[src/rtl/pf_ccc_dri_sequencer.sv]
// -----------------------------------------------------------------------------
// pf_ccc_dri_sequencer
//
// Initiator for the PolarFire CCC/PLL dynamic reconfiguration interface (DRI).
// Accepts one register read or write command at a time and drives the PLL DRI
// pins. Read data is captured from DRI_RDATA. A write can optionally wait for
// the PLL to report a stable lock before it responds. CLK is also the DRI clock.
//
// Ports
//   CLK, RESETN         fabric/DRI clock and synchronous active-low reset
//   CMD_VALID/READY     command handshake (accepted when both are high)
//   CMD_WRITE           1 = register write, 0 = register read
//   CMD_WAIT_LOCK       writes only: hold the response until PLL lock settles
//   CMD_ADDR/WDATA      DRI register address and write data
//   RSP_VALID           one-cycle response pulse (no backpressure)
//   RSP_RDATA/ERR       read data (0 for writes) and lock-timeout flag, held
//   DRI_CTRL            {addr[8:0], write, req} to the PLL
//   DRI_WDATA           write data to the PLL, held until the next write
//   DRI_ARST_N          PLL DRI reset, RESETN delayed by one register
//   DRI_RDATA           read data from the PLL
//   PLL_LOCK / LOCKED   raw asynchronous lock in / 2-flop synchronised lock out
// -----------------------------------------------------------------------------
module pf_ccc_dri_sequencer #(
  parameter int unsigned RD_LAT       = 2,
  parameter int unsigned LOCK_STABLE  = 16,
  parameter int unsigned LOCK_TIMEOUT = 65535
) (
  input  logic        CLK,
  input  logic        RESETN,
  input  logic        CMD_VALID,
  output logic        CMD_READY,
  input  logic        CMD_WRITE,
  input  logic        CMD_WAIT_LOCK,
  input  logic [8:0]  CMD_ADDR,
  input  logic [32:0] CMD_WDATA,
  output logic        RSP_VALID,
  output logic [32:0] RSP_RDATA,
  output logic        RSP_ERR,
  output logic [10:0] DRI_CTRL,
  output logic [32:0] DRI_WDATA,
  output logic        DRI_ARST_N,
  input  logic [32:0] DRI_RDATA,
  input  logic        PLL_LOCK,
  output logic        LOCKED
);

  typedef enum logic [2:0] {
    S_IDLE      = 3'd0,
    S_ISSUE     = 3'd1,
    S_WAIT_RD   = 3'd2,
    S_WAIT_LOCK = 3'd3,
    S_RESP      = 3'd4
  } state_e;

  // WAIT_RD lasts RD_LAT-1 cycles; its counter runs 0..RD_LAT-2. With RD_LAT=1
  // the data is already valid on the edge that ends ISSUE.
  localparam logic [3:0]  RD_LAST     = (RD_LAT >= 32'd2) ? 4'(RD_LAT - 32'd2) : 4'd0;
  localparam logic        RD_DIRECT   = (RD_LAT <= 32'd1);
  localparam logic [7:0]  STABLE_TGT  = 8'(LOCK_STABLE);
  localparam logic [15:0] TIMEOUT_TGT = 16'(LOCK_TIMEOUT);

  // Saturating increments: lock counters never wrap.
  function automatic logic [7:0] sat_inc8(input logic [7:0] v);
    return (v == 8'hFF) ? v : (v + 8'd1);
  endfunction

  function automatic logic [15:0] sat_inc16(input logic [15:0] v);
    return (v == 16'hFFFF) ? v : (v + 16'd1);
  endfunction

  state_e      state_q,     state_d;
  logic        write_q,     write_d;
  logic        wait_lock_q, wait_lock_d;
  logic [3:0]  rd_cnt_q,    rd_cnt_d;
  logic [7:0]  stable_q,    stable_d;
  logic [15:0] timeout_q,   timeout_d;
  logic        ready_q,     ready_d;
  logic        rsp_valid_q, rsp_valid_d;
  logic [32:0] rsp_rdata_q, rsp_rdata_d;
  logic        rsp_err_q,   rsp_err_d;
  logic [10:0] dri_ctrl_q,  dri_ctrl_d;
  logic [32:0] dri_wdata_q, dri_wdata_d;
  logic        lock_meta_q;
  logic        lock_sync_q;
  logic        arst_n_q;

  // Next-state and registered-output computation for the command sequencer.
  always_comb begin
    state_d     = state_q;
    write_d     = write_q;
    wait_lock_d = wait_lock_q;
    rd_cnt_d    = rd_cnt_q;
    stable_d    = stable_q;
    timeout_d   = timeout_q;
    rsp_valid_d = 1'b0;
    rsp_rdata_d = rsp_rdata_q;
    rsp_err_d   = rsp_err_q;
    dri_ctrl_d  = 11'd0;
    dri_wdata_d = dri_wdata_q;

    case (state_q)
      S_IDLE: begin
        // ready_q is what the requester sees, so it qualifies the handshake.
        if (CMD_VALID && ready_q) begin
          write_d     = CMD_WRITE;
          wait_lock_d = CMD_WAIT_LOCK;
          rd_cnt_d    = 4'd0;
          stable_d    = 8'd0;
          timeout_d   = 16'd0;
          // The strobe is registered here so it is on the pins during ISSUE.
          dri_ctrl_d  = {CMD_ADDR, CMD_WRITE, 1'b1};
          if (CMD_WRITE) begin
            dri_wdata_d = CMD_WDATA;
          end else begin
            dri_wdata_d = dri_wdata_q;
          end
          state_d = S_ISSUE;
        end else begin
          state_d = S_IDLE;
        end
      end

      S_ISSUE: begin
        if (write_q) begin
          if (wait_lock_q) begin
            state_d = S_WAIT_LOCK;
          end else begin
            state_d     = S_RESP;
            rsp_valid_d = 1'b1;
            rsp_rdata_d = 33'd0;
            rsp_err_d   = 1'b0;
          end
        end else if (RD_DIRECT) begin
          state_d     = S_RESP;
          rsp_valid_d = 1'b1;
          rsp_rdata_d = DRI_RDATA;
          rsp_err_d   = 1'b0;
        end else begin
          state_d = S_WAIT_RD;
        end
      end

      S_WAIT_RD: begin
        if (rd_cnt_q == RD_LAST) begin
          state_d     = S_RESP;
          rsp_valid_d = 1'b1;
          rsp_rdata_d = DRI_RDATA;
          rsp_err_d   = 1'b0;
        end else begin
          rd_cnt_d = rd_cnt_q + 4'd1;
        end
      end

      S_WAIT_LOCK: begin
        // Any low cycle of the synchronised lock restarts the stability run.
        if (lock_sync_q) begin
          stable_d = sat_inc8(stable_q);
        end else begin
          stable_d = 8'd0;
        end
        timeout_d = sat_inc16(timeout_q);
        // Success is tested first so it wins a same-cycle tie with timeout.
        if (stable_d == STABLE_TGT) begin
          state_d     = S_RESP;
          rsp_valid_d = 1'b1;
          rsp_rdata_d = 33'd0;
          rsp_err_d   = 1'b0;
        end else if (timeout_d == TIMEOUT_TGT) begin
          state_d     = S_RESP;
          rsp_valid_d = 1'b1;
          rsp_rdata_d = 33'd0;
          rsp_err_d   = 1'b1;
        end else begin
          state_d = S_WAIT_LOCK;
        end
      end

      S_RESP: begin
        state_d = S_IDLE;
      end

      default: begin
        state_d = S_IDLE;
      end
    endcase

    ready_d = (state_d == S_IDLE);
  end

  // State, command latches, counters, outputs and lock synchroniser.
  always_ff @(posedge CLK) begin
    if (!RESETN) begin
      state_q     <= S_IDLE;
      write_q     <= 1'b0;
      wait_lock_q <= 1'b0;
      rd_cnt_q    <= 4'd0;
      stable_q    <= 8'd0;
      timeout_q   <= 16'd0;
      ready_q     <= 1'b0;
      rsp_valid_q <= 1'b0;
      rsp_rdata_q <= 33'd0;
      rsp_err_q   <= 1'b0;
      dri_ctrl_q  <= 11'd0;
      dri_wdata_q <= 33'd0;
      lock_meta_q <= 1'b0;
      lock_sync_q <= 1'b0;
    end else begin
      state_q     <= state_d;
      write_q     <= write_d;
      wait_lock_q <= wait_lock_d;
      rd_cnt_q    <= rd_cnt_d;
      stable_q    <= stable_d;
      timeout_q   <= timeout_d;
      ready_q     <= ready_d;
      rsp_valid_q <= rsp_valid_d;
      rsp_rdata_q <= rsp_rdata_d;
      rsp_err_q   <= rsp_err_d;
      dri_ctrl_q  <= dri_ctrl_d;
      dri_wdata_q <= dri_wdata_d;
      lock_meta_q <= PLL_LOCK;
      lock_sync_q <= lock_meta_q;
    end
  end

  // PLL DRI reset follows RESETN one cycle later, so it is low throughout reset.
  always_ff @(posedge CLK) begin
    arst_n_q <= RESETN;
  end

  assign CMD_READY  = ready_q;
  assign RSP_VALID  = rsp_valid_q;
  assign RSP_RDATA  = rsp_rdata_q;
  assign RSP_ERR    = rsp_err_q;
  assign DRI_CTRL   = dri_ctrl_q;
  assign DRI_WDATA  = dri_wdata_q;
  assign DRI_ARST_N = arst_n_q;
  assign LOCKED     = lock_sync_q;

endmodule

[config.mk]
export PLATFORM = ihp-sg13g2
export DESIGN_NAME = pf_ccc_dri_sequencer
export DESIGN_NICKNAME = d
export VERILOG_FILES = /design/src/rtl/pf_ccc_dri_sequencer.sv
export SDC_FILE = /design/constraint.sdc
export NUM_CORES = 1
export LEC_CHECK = 0
export BUFFER_PORTS_ARGS = -buffer_cell sg13g2_buf_2
export CORE_MARGIN = 25
export CORE_UTILIZATION = 50
export CTS_CLUSTER_DIAMETER = 200
export DETAILED_ROUTE_END_ITERATION = 10
export PLACE_DENSITY_LB_ADDON = 0.1
export REMOVE_ABC_BUFFERS = 1
export SLEW_MARGIN = 20
export SYNTH_ARGS = -nofsm -noshare
export SYNTH_HDL_FRONTEND = slang
export SYNTH_SLANG_ARGS = --single-unit
[constraint.sdc]
create_clock -name CLK -period 2.24 [get_ports CLK]
set_input_delay 0.336 -clock CLK [delete_from_list [all_inputs] [get_ports CLK]]
set_output_delay 0.336 -clock CLK [all_outputs]
set_load 0.02 [all_outputs]
==> summary.md, run 1 <==
| Metric | Value |
|---|---|
| Run status | `finished, violations left` |
| Violated checks | `max-fanout violations` |
| Core box area | `between 0.015 and 0.02 mm^2` |
| Final WL | `23,300 um` |
| Initial DRC count | `473` |
| Inserted Clock Buffers | `49` |
| Ports | `163` |
| Min cycle time layout | `1.96 ns` |
| Setup Skew | `roughly 0.0064 ns` |
| Hold_buf cts | `0` |
| Power Density | `442 mW/mm^2` |
| Post-Route Utilization | `a little over two thirds` |
| Tightest Pin Transition | `0.416 ns` |
| Grt ovf | `0` |
| RR Startpoint | `timeout_q[8]$_SDFFE_PN0P_` |
| Tcrit/Tclk final | `87.4%` |
| GRT Overall Usage | `8.23%` |
| #FFs+latches synth | `around 120` |
| Largest area contributor in the netlist | `dfrbpq_1` |
| Die Height | `193 um` |
| Pleak | `0.468 uW` |
| Final Hold Fails | `0` |
| Via count | `5,057` |
| Drc violations | `0` |
| Row count | `37` |
| Vias in the first global route | `5,119` |
| Mapped Cells | `603` |
| DR pass1 iterations | `5` |
| Crit-path max FO | `8` |
| Unrepaired setup endpoints after global routing | `no` |
| Synthesized cell area | `0.0102 mm^2` |
| Worst Setup EP | `RSP_RDATA[27]$_SDFFE_PN0P_` |
| Metal3 wire len | `10,300 um` |
| RR Endpoint | `RSP_RDATA[27]$_SDFFE_PN0P_` |
| Setup bufs post-CTS | `0` |
| CTS tree | `done` |
| Antenna Cells | `0` |
| DRT Metal2 WL | `12,500 um` |
| Max Cap Viol | `0` |
| First-pass GRT wire length | `between 30,000 and 40,000 um` |
| Commonest cells after routing, fill and taps aside | `buf_2, dfrbpq_1, tiehi, nand2_1, o21ai_1` |
| DR WL Metal4 | `495 um` |
| Layout Area Growth over Synthesis | `35.3%` |
| Syn_area_per_cell | `17.0 um^2` |
| Nets | `between 1k and 1.5k` |
| Worst Setup SP | `timeout_q[8]$_SDFFE_PN0P_` |
| Post-cts sizing count | `0` |
| Largest cells by area after synthesis | `dfrbpq_1, o21ai_1, nand2_1` |
| Nature of the critical path endpoint | `flop` |
| Starting density of the core | `51.4%` |
| Share of cells above drive strength 1 | `24.0%` |
| Levels on crit path | `6` |
| CP peak stage delay | `0.37 ns` |
| Final setup viols | `0` |
| WP buf/inv | `1` |
| Setup CP Type | `reg2reg` |
| Worst path slowest cell | `nor4_2` |
| Setup TNS | `0 ns` |
| Max-fanout violation count | `1` |
| Hold Crit Class | `in2reg` |
| Synth Flop Type | `dfrbpq_1` |
| Initial antenna violation count | `0` |
| R2R depth | `6` |
| Fmax achieved | `511 MHz` |
| Critical path required time | `around 2.5 ns` |
| Clk sinks | `about 120` |
| CTS root buf | `buf_8` |
| Port-buffer cells | `162` |
| Distinct cell type count of the synthesized netlist | `37` |
| Rel. slew slack | `83.4%` |
| CTS Buffer Depth | `3` |
| Reg-to-reg slack, setup | `approximately 0.28 ns` |
| N_taps | `0` |
| Crit start category | `flop` |
| Yosys warns | `1` |
| Top-area cell type share of the netlist area | `55.6%` |
| H-tree levels | `5` |
| DR WL/cell | `24.8 um` |
| Critical Path AT | `2.19 ns` |
| Detailed placement HPWL | `18,400 um` |
| Cell family with most CP delay | `simple AND/OR/NAND/NOR gates` |
| Die W | `193 um` |
| GPL Wtd Cong | `0.580` |
| VDD IR-drop max | `between 0.02 and 0.03 V` |
| Vias per Instance | `5.39` |
| Largest net degree at the start of global routing | `17` |
| Clock Latency Late Sink | `0.36 ns` |
| ANT nets after route | `0` |
| Clk slew on worst S/H paths | `around 0.020 ns` |
| DIE AREA | `0.0372 mm^2` |
| Post-synthesis sequential area ratio | `55.6%` |
| Commonest non-fill, non-tap cell in the layout | `buf_2` |
| Slew Limit Fails | `0` |
| Cells along the critical path | `nand4_1, nor4_1, mux2_2, nor4_2, buf_1, o21ai_1` |
==> layout make-up <==
type                       instances  area [um^2]
clock inverter                    12         65.3
sequential                       116         5680
multi-input combinational        422         3830
fill                             956         6040
inverter                          12         70.8
timing repair buffer             212         1840
tie                              116          842
clock buffer                      49         1500
==> synthesized netlist by cell type (2+ instances only) <==
cell / count
a21o_1: 2
a21oi_1: 55
a221oi_1: 2
a22oi_1: 14
and2_1: 21
and3_1: 3
buf_1: 27
buf_2: 6
buf_4: 5
buf_8: 8
dfrbpq_1: 116
dlygate4sd2_1: 5
inv_1: 11
mux2_1: 2
mux2_2: 2
nand2_1: 87
nand2b_1: 41
nand3_1: 43
nand3b_1: 6
nand4_1: 8
nor2_1: 30
nor2_2: 2
nor3_1: 8
nor3_2: 2
nor4_1: 6
nor4_2: 2
o21ai_1: 70
or2_1: 8
or4_1: 2
xor2_1: 2
==> registers in the layout, indices dropped and copies added, names as in the netlist <==
register,cells
state_q,3
timeout_q,16
stable_q,8
DRI_WDATA,33
lock_meta_q,1
write_q,1
RSP_VALID,1
RSP_RDATA,33
DRI_CTRL,11
DRI_ARST_N,1
RSP_ERR,1
LOCKED,1
rd_cnt_q,4
wait_lock_q,1
CMD_READY,1
==> power by group <==
group / switching (uW) / internal [uW]
Clock: 835 / 2130
Combinational: 153 / 105
Sequential: 18.6 / 2880
==> worst reg2reg max path, stage delays in order, from the launching register on <==
cell and delay, ns:
dfrbpq_1 0.25, nand4_1 0.29, nor4_1 0.31, mux2_2 0.27, nor4_2 0.37, buf_1 0.24, o21ai_1 0.11
==> metrics by stage <==
step | power [uW] | setup slack (ns) | cell area (um^2) | hold WS [ns] | std cells
finish | 6120 | 0.282 | 13800 | 0.126 | 939
global route | 6290 | 0.0921 | 13800 | 0.0977 | 939
global placement | 3170 | 0.415 | 12300 | 0.252 | 878
detailed placement | 3170 | 0.308 | 12300 | 0.265 | 878
CTS | 6140 | 0.283 | 13800 | 0.103 | 939
floorplan | 3040 | 0.148 | 10400 | 0.249 | 666
==> worst min path at each step <==
stage                                   endpoint                   start  slack [ns]  cells past startpoint
after global placement         LOCKED$_SDFF_PN0_  lock_meta_q$_SDFF_PN0_        0.25                      1
after global routing      DRI_CTRL[9]$_SDFF_PN0_             CMD_ADDR[7]         0.1                      2
final                     DRI_CTRL[6]$_SDFF_PN0_             CMD_ADDR[4]        0.13                      2
after floorplan                LOCKED$_SDFF_PN0_  lock_meta_q$_SDFF_PN0_        0.25                      1
after CTS                 DRI_CTRL[6]$_SDFF_PN0_             CMD_ADDR[4]        0.10                      2
after detailed placement       LOCKED$_SDFF_PN0_  lock_meta_q$_SDFF_PN0_        0.27                      1
==> cells by family (layout without fill, tap and decap cells) <==
| group | count (synthesis) | count (layout) | synth area share, % |
|---|---|---|---|
| AOI/OAI and AO/OA | 143 | 143 | 13.1 |
| xor gates and xnor gates | 2 | 2 | 0.284 |
| other | 1 | 116 | 0.0710 |
| muxes | 4 | 4 | 0.746 |
| buffers and inverters | 64 | 285 | 6.85 |
| DFF | 116 | 116 | 55.6 |
| and+or+nand+nor | 273 | 273 | 23.3 |
==> per-layer routing <==
| layer | GRT usage (%) | vias to the layer above | part of all wire, % |
|---|---|---|---|
| Metal4 | 0 | 0 | 2.1 |
| Metal1 | - | 2698 | - |
| Metal2 | 20.8 | 2256 | 54 |
| Metal3 | 12.9 | 103 | 44 |
| Metal5 | 0 | - | 0 |
Power figures use the tool's default switching activity.
==> run 2: changes to the inputs <==
--- a/config.mk
+++ b/config.mk
@@ -11,7 +11,6 @@
 export CTS_CLUSTER_DIAMETER = 200
 export DETAILED_ROUTE_END_ITERATION = 10
 export PLACE_DENSITY_LB_ADDON = 0.1
-export REMOVE_ABC_BUFFERS = 1
 export SLEW_MARGIN = 20
 export SYNTH_ARGS = -nofsm -noshare
 export SYNTH_HDL_FRONTEND = slang
==> run 2 against run 1 <==
Effect of this change: the run still ends with max-fanout violations unresolved; first-iteration DRC count is 9.1% lower; register-to-register slack worse by 0.096 ns; hold slack barely moved.
==> summary.md, run 2 (synthesis results as in run 1) <==
| Metric | Value |
|---|---|
| Run status | `finished, violations left` |
| Violated checks | `max-fanout violations` |
| Tightest Pin Transition | `0.511 ns` |
| Inserted Clock Buffers | `49` |
| Ports | `between 150 and 200` |
| Starting density of the core | `51.4%` |
| Fmax achieved | `just under 500 MHz` |
| DR WL/cell | `23.9 um` |
| Setup CP Type | `reg2reg` |
| Critical path required time | `2.47 ns` |
| Hold_buf cts | `0` |
| Crit-path max FO | `8` |
| Vias per Instance | `5.40` |
| Antenna Cells | `0` |
| CTS root buf | `buf_8` |
| N_taps | `0` |
| Crit start category | `flop` |
| Detailed placement HPWL | `approximately 17,000 um` |
| Setup Skew | `about 0.0063 ns` |
| ANT nets after route | `0` |
| Power Density | `440 mW/mm^2` |
| Min cycle time layout | `2.05 ns` |
| Place WS | `0.209 ns` |
| Clk sinks | `116` |
| DIE AREA | `0.0372 mm^2` |
| GPL Wtd Cong | `0.582` |
| Final WL | `around 23,000 um` |
| Die Height | `193 um` |
| Cells along the critical path | `nand4_1, nor4_1, mux2_2, nor4_2, buf_2, buf_1, o21ai_1` |
| Critical Path AT | `2.29 ns` |
| Final hold slack | `0.126 ns` |
| CTS Buffer Depth | `3` |
| Setup bufs post-CTS | `0` |
| Pleak | `0.470 uW` |
| Rel. slew slack | `79.6%` |
| CP peak stage delay | `0.35 ns` |
| Max Cap Viol | `0` |
| Share of cells above drive strength 1 | `23.7%` |
| Core box area | `around 0.020 mm^2` |
| Drc violations | `0` |
| Nature of the critical path endpoint | `flop` |
| Final worst slack | `0.186 ns` |
| CTS tree | `done` |
| Vias in the first global route | `5,148` |
| Clock Latency Late Sink | `0.36 ns` |
| Tcrit/Tclk final | `about nine tenths` |
| First-pass GRT wire length | `35,000 um` |
| Grt ovf | `0` |
| VDD IR-drop max | `about 0.0049 V` |
| Layout Area Growth over Synthesis | `35.7%` |
| Commonest cells after routing, fill and taps aside | `buf_2, dfrbpq_1, tiehi, nand2_1, o21ai_1` |
| GRT Overall Usage | `roughly 8.2%` |
| DR pass1 iterations | `5` |
| Port-buffer cells | `162` |
| Worst path slowest cell | `nor4_1` |
| Clk slew on worst S/H paths | `0.02 ns` |
| Post-cts sizing count | `0` |
| Largest net degree at the start of global routing | `17` |
| Hold Crit Class | `in2reg` |
| Max-fanout violation count | `1` |
| Final setup viols | `0` |
| Commonest non-fill, non-tap cell in the layout | `buf_2` |
| Nets | `between 1k and 1.5k` |
| Slew Limit Fails | `0` |
| Setup TNS | `0 ns` |
| Die W | `193 um` |
| Overall Power | `6110 uW` |
| Initial DRC count | `between 400 and 500` |
| H-tree levels | `5` |
| Final Hold Fails | `0` |
| Row count | `37` |
| Initial antenna violation count | `0` |
| Unrepaired setup endpoints after global routing | `no` |
| Via count | `5,102` |
[run 2: changes by cell type in the layout (fill, tap and decap cells not counted), sizes merged]
cell	delta
buf	+5
[run 2: final cells by class]
| type | instances | area, um^2 |
|---|---|---|
| multi-input cells | 422 | 3830 |
| inverters | 12 | 70.8 |
| flip-flops and latches | 116 | 5680 |
| repair buffers | 217 | 1870 |
| clock inverters | 12 | 65.3 |
| tie cells | 116 | 842 |
| fillers | 948 | 6000 |
| clock buffers | 49 | 1500 |
[run 2: per-layer routing]
metal   vias to the layer above  wire (um)  track usage [%]  share of wire, %
Metal1                     2705          -                -                 -
Metal2                     2275      12700             22.2                56
Metal5                        -          0                0                 0
Metal4                        0        532           0.0849               2.4
Metal3                      122       9390             11.9                42
[run 2: critical path: cells and delay by family (launching register included)]
family / cells / cell delay, ns
and+or+nand+nor: 3 / 0.94
muxes: 1 / 0.27
DFF: 1 / 0.24
AOI/OAI and AO/OA: 1 / 0.10
buffers and inverters: 2 / 0.38
[run 2: power by group]
group | total, uW | switching, uW | internal (uW)
registers | 2890 | 17.3 | 2880
logic | 261 | 155 | 106
clock network | 2950 | 826 | 2130
[run 2: final timing paths]
| path | to | start | slack, ns | cells after the start |
|---|---|---|---|---|
| worst max register to register | RSP_RDATA[0]$_SDFFE_PN0P_ | timeout_q[1]$_SDFFE_PN0P_ | 0.19 | 7 |
| worst min-delay path | DRI_CTRL[7]$_SDFF_PN0_ | CMD_ADDR[5] | 0.13 | 2 |
| worst max-delay path | RSP_RDATA[0]$_SDFFE_PN0P_ | timeout_q[1]$_SDFFE_PN0P_ | 0.19 | 7 |
| worst min register to register | LOCKED$_SDFF_PN0_ | lock_meta_q$_SDFF_PN0_ | 0.26 | 1 |
[run 2: per-stage QoR]
stage	area (um^2)	instances	util, %
4_1_cts	13900	944	69.8
3_5_place_dp	12300	883	61.9
5_1_grt	13900	944	69.8
6_report	13900	944	69.8
2_1_floorplan	11100	718	-
3_3_place_gp	12300	883	61.9
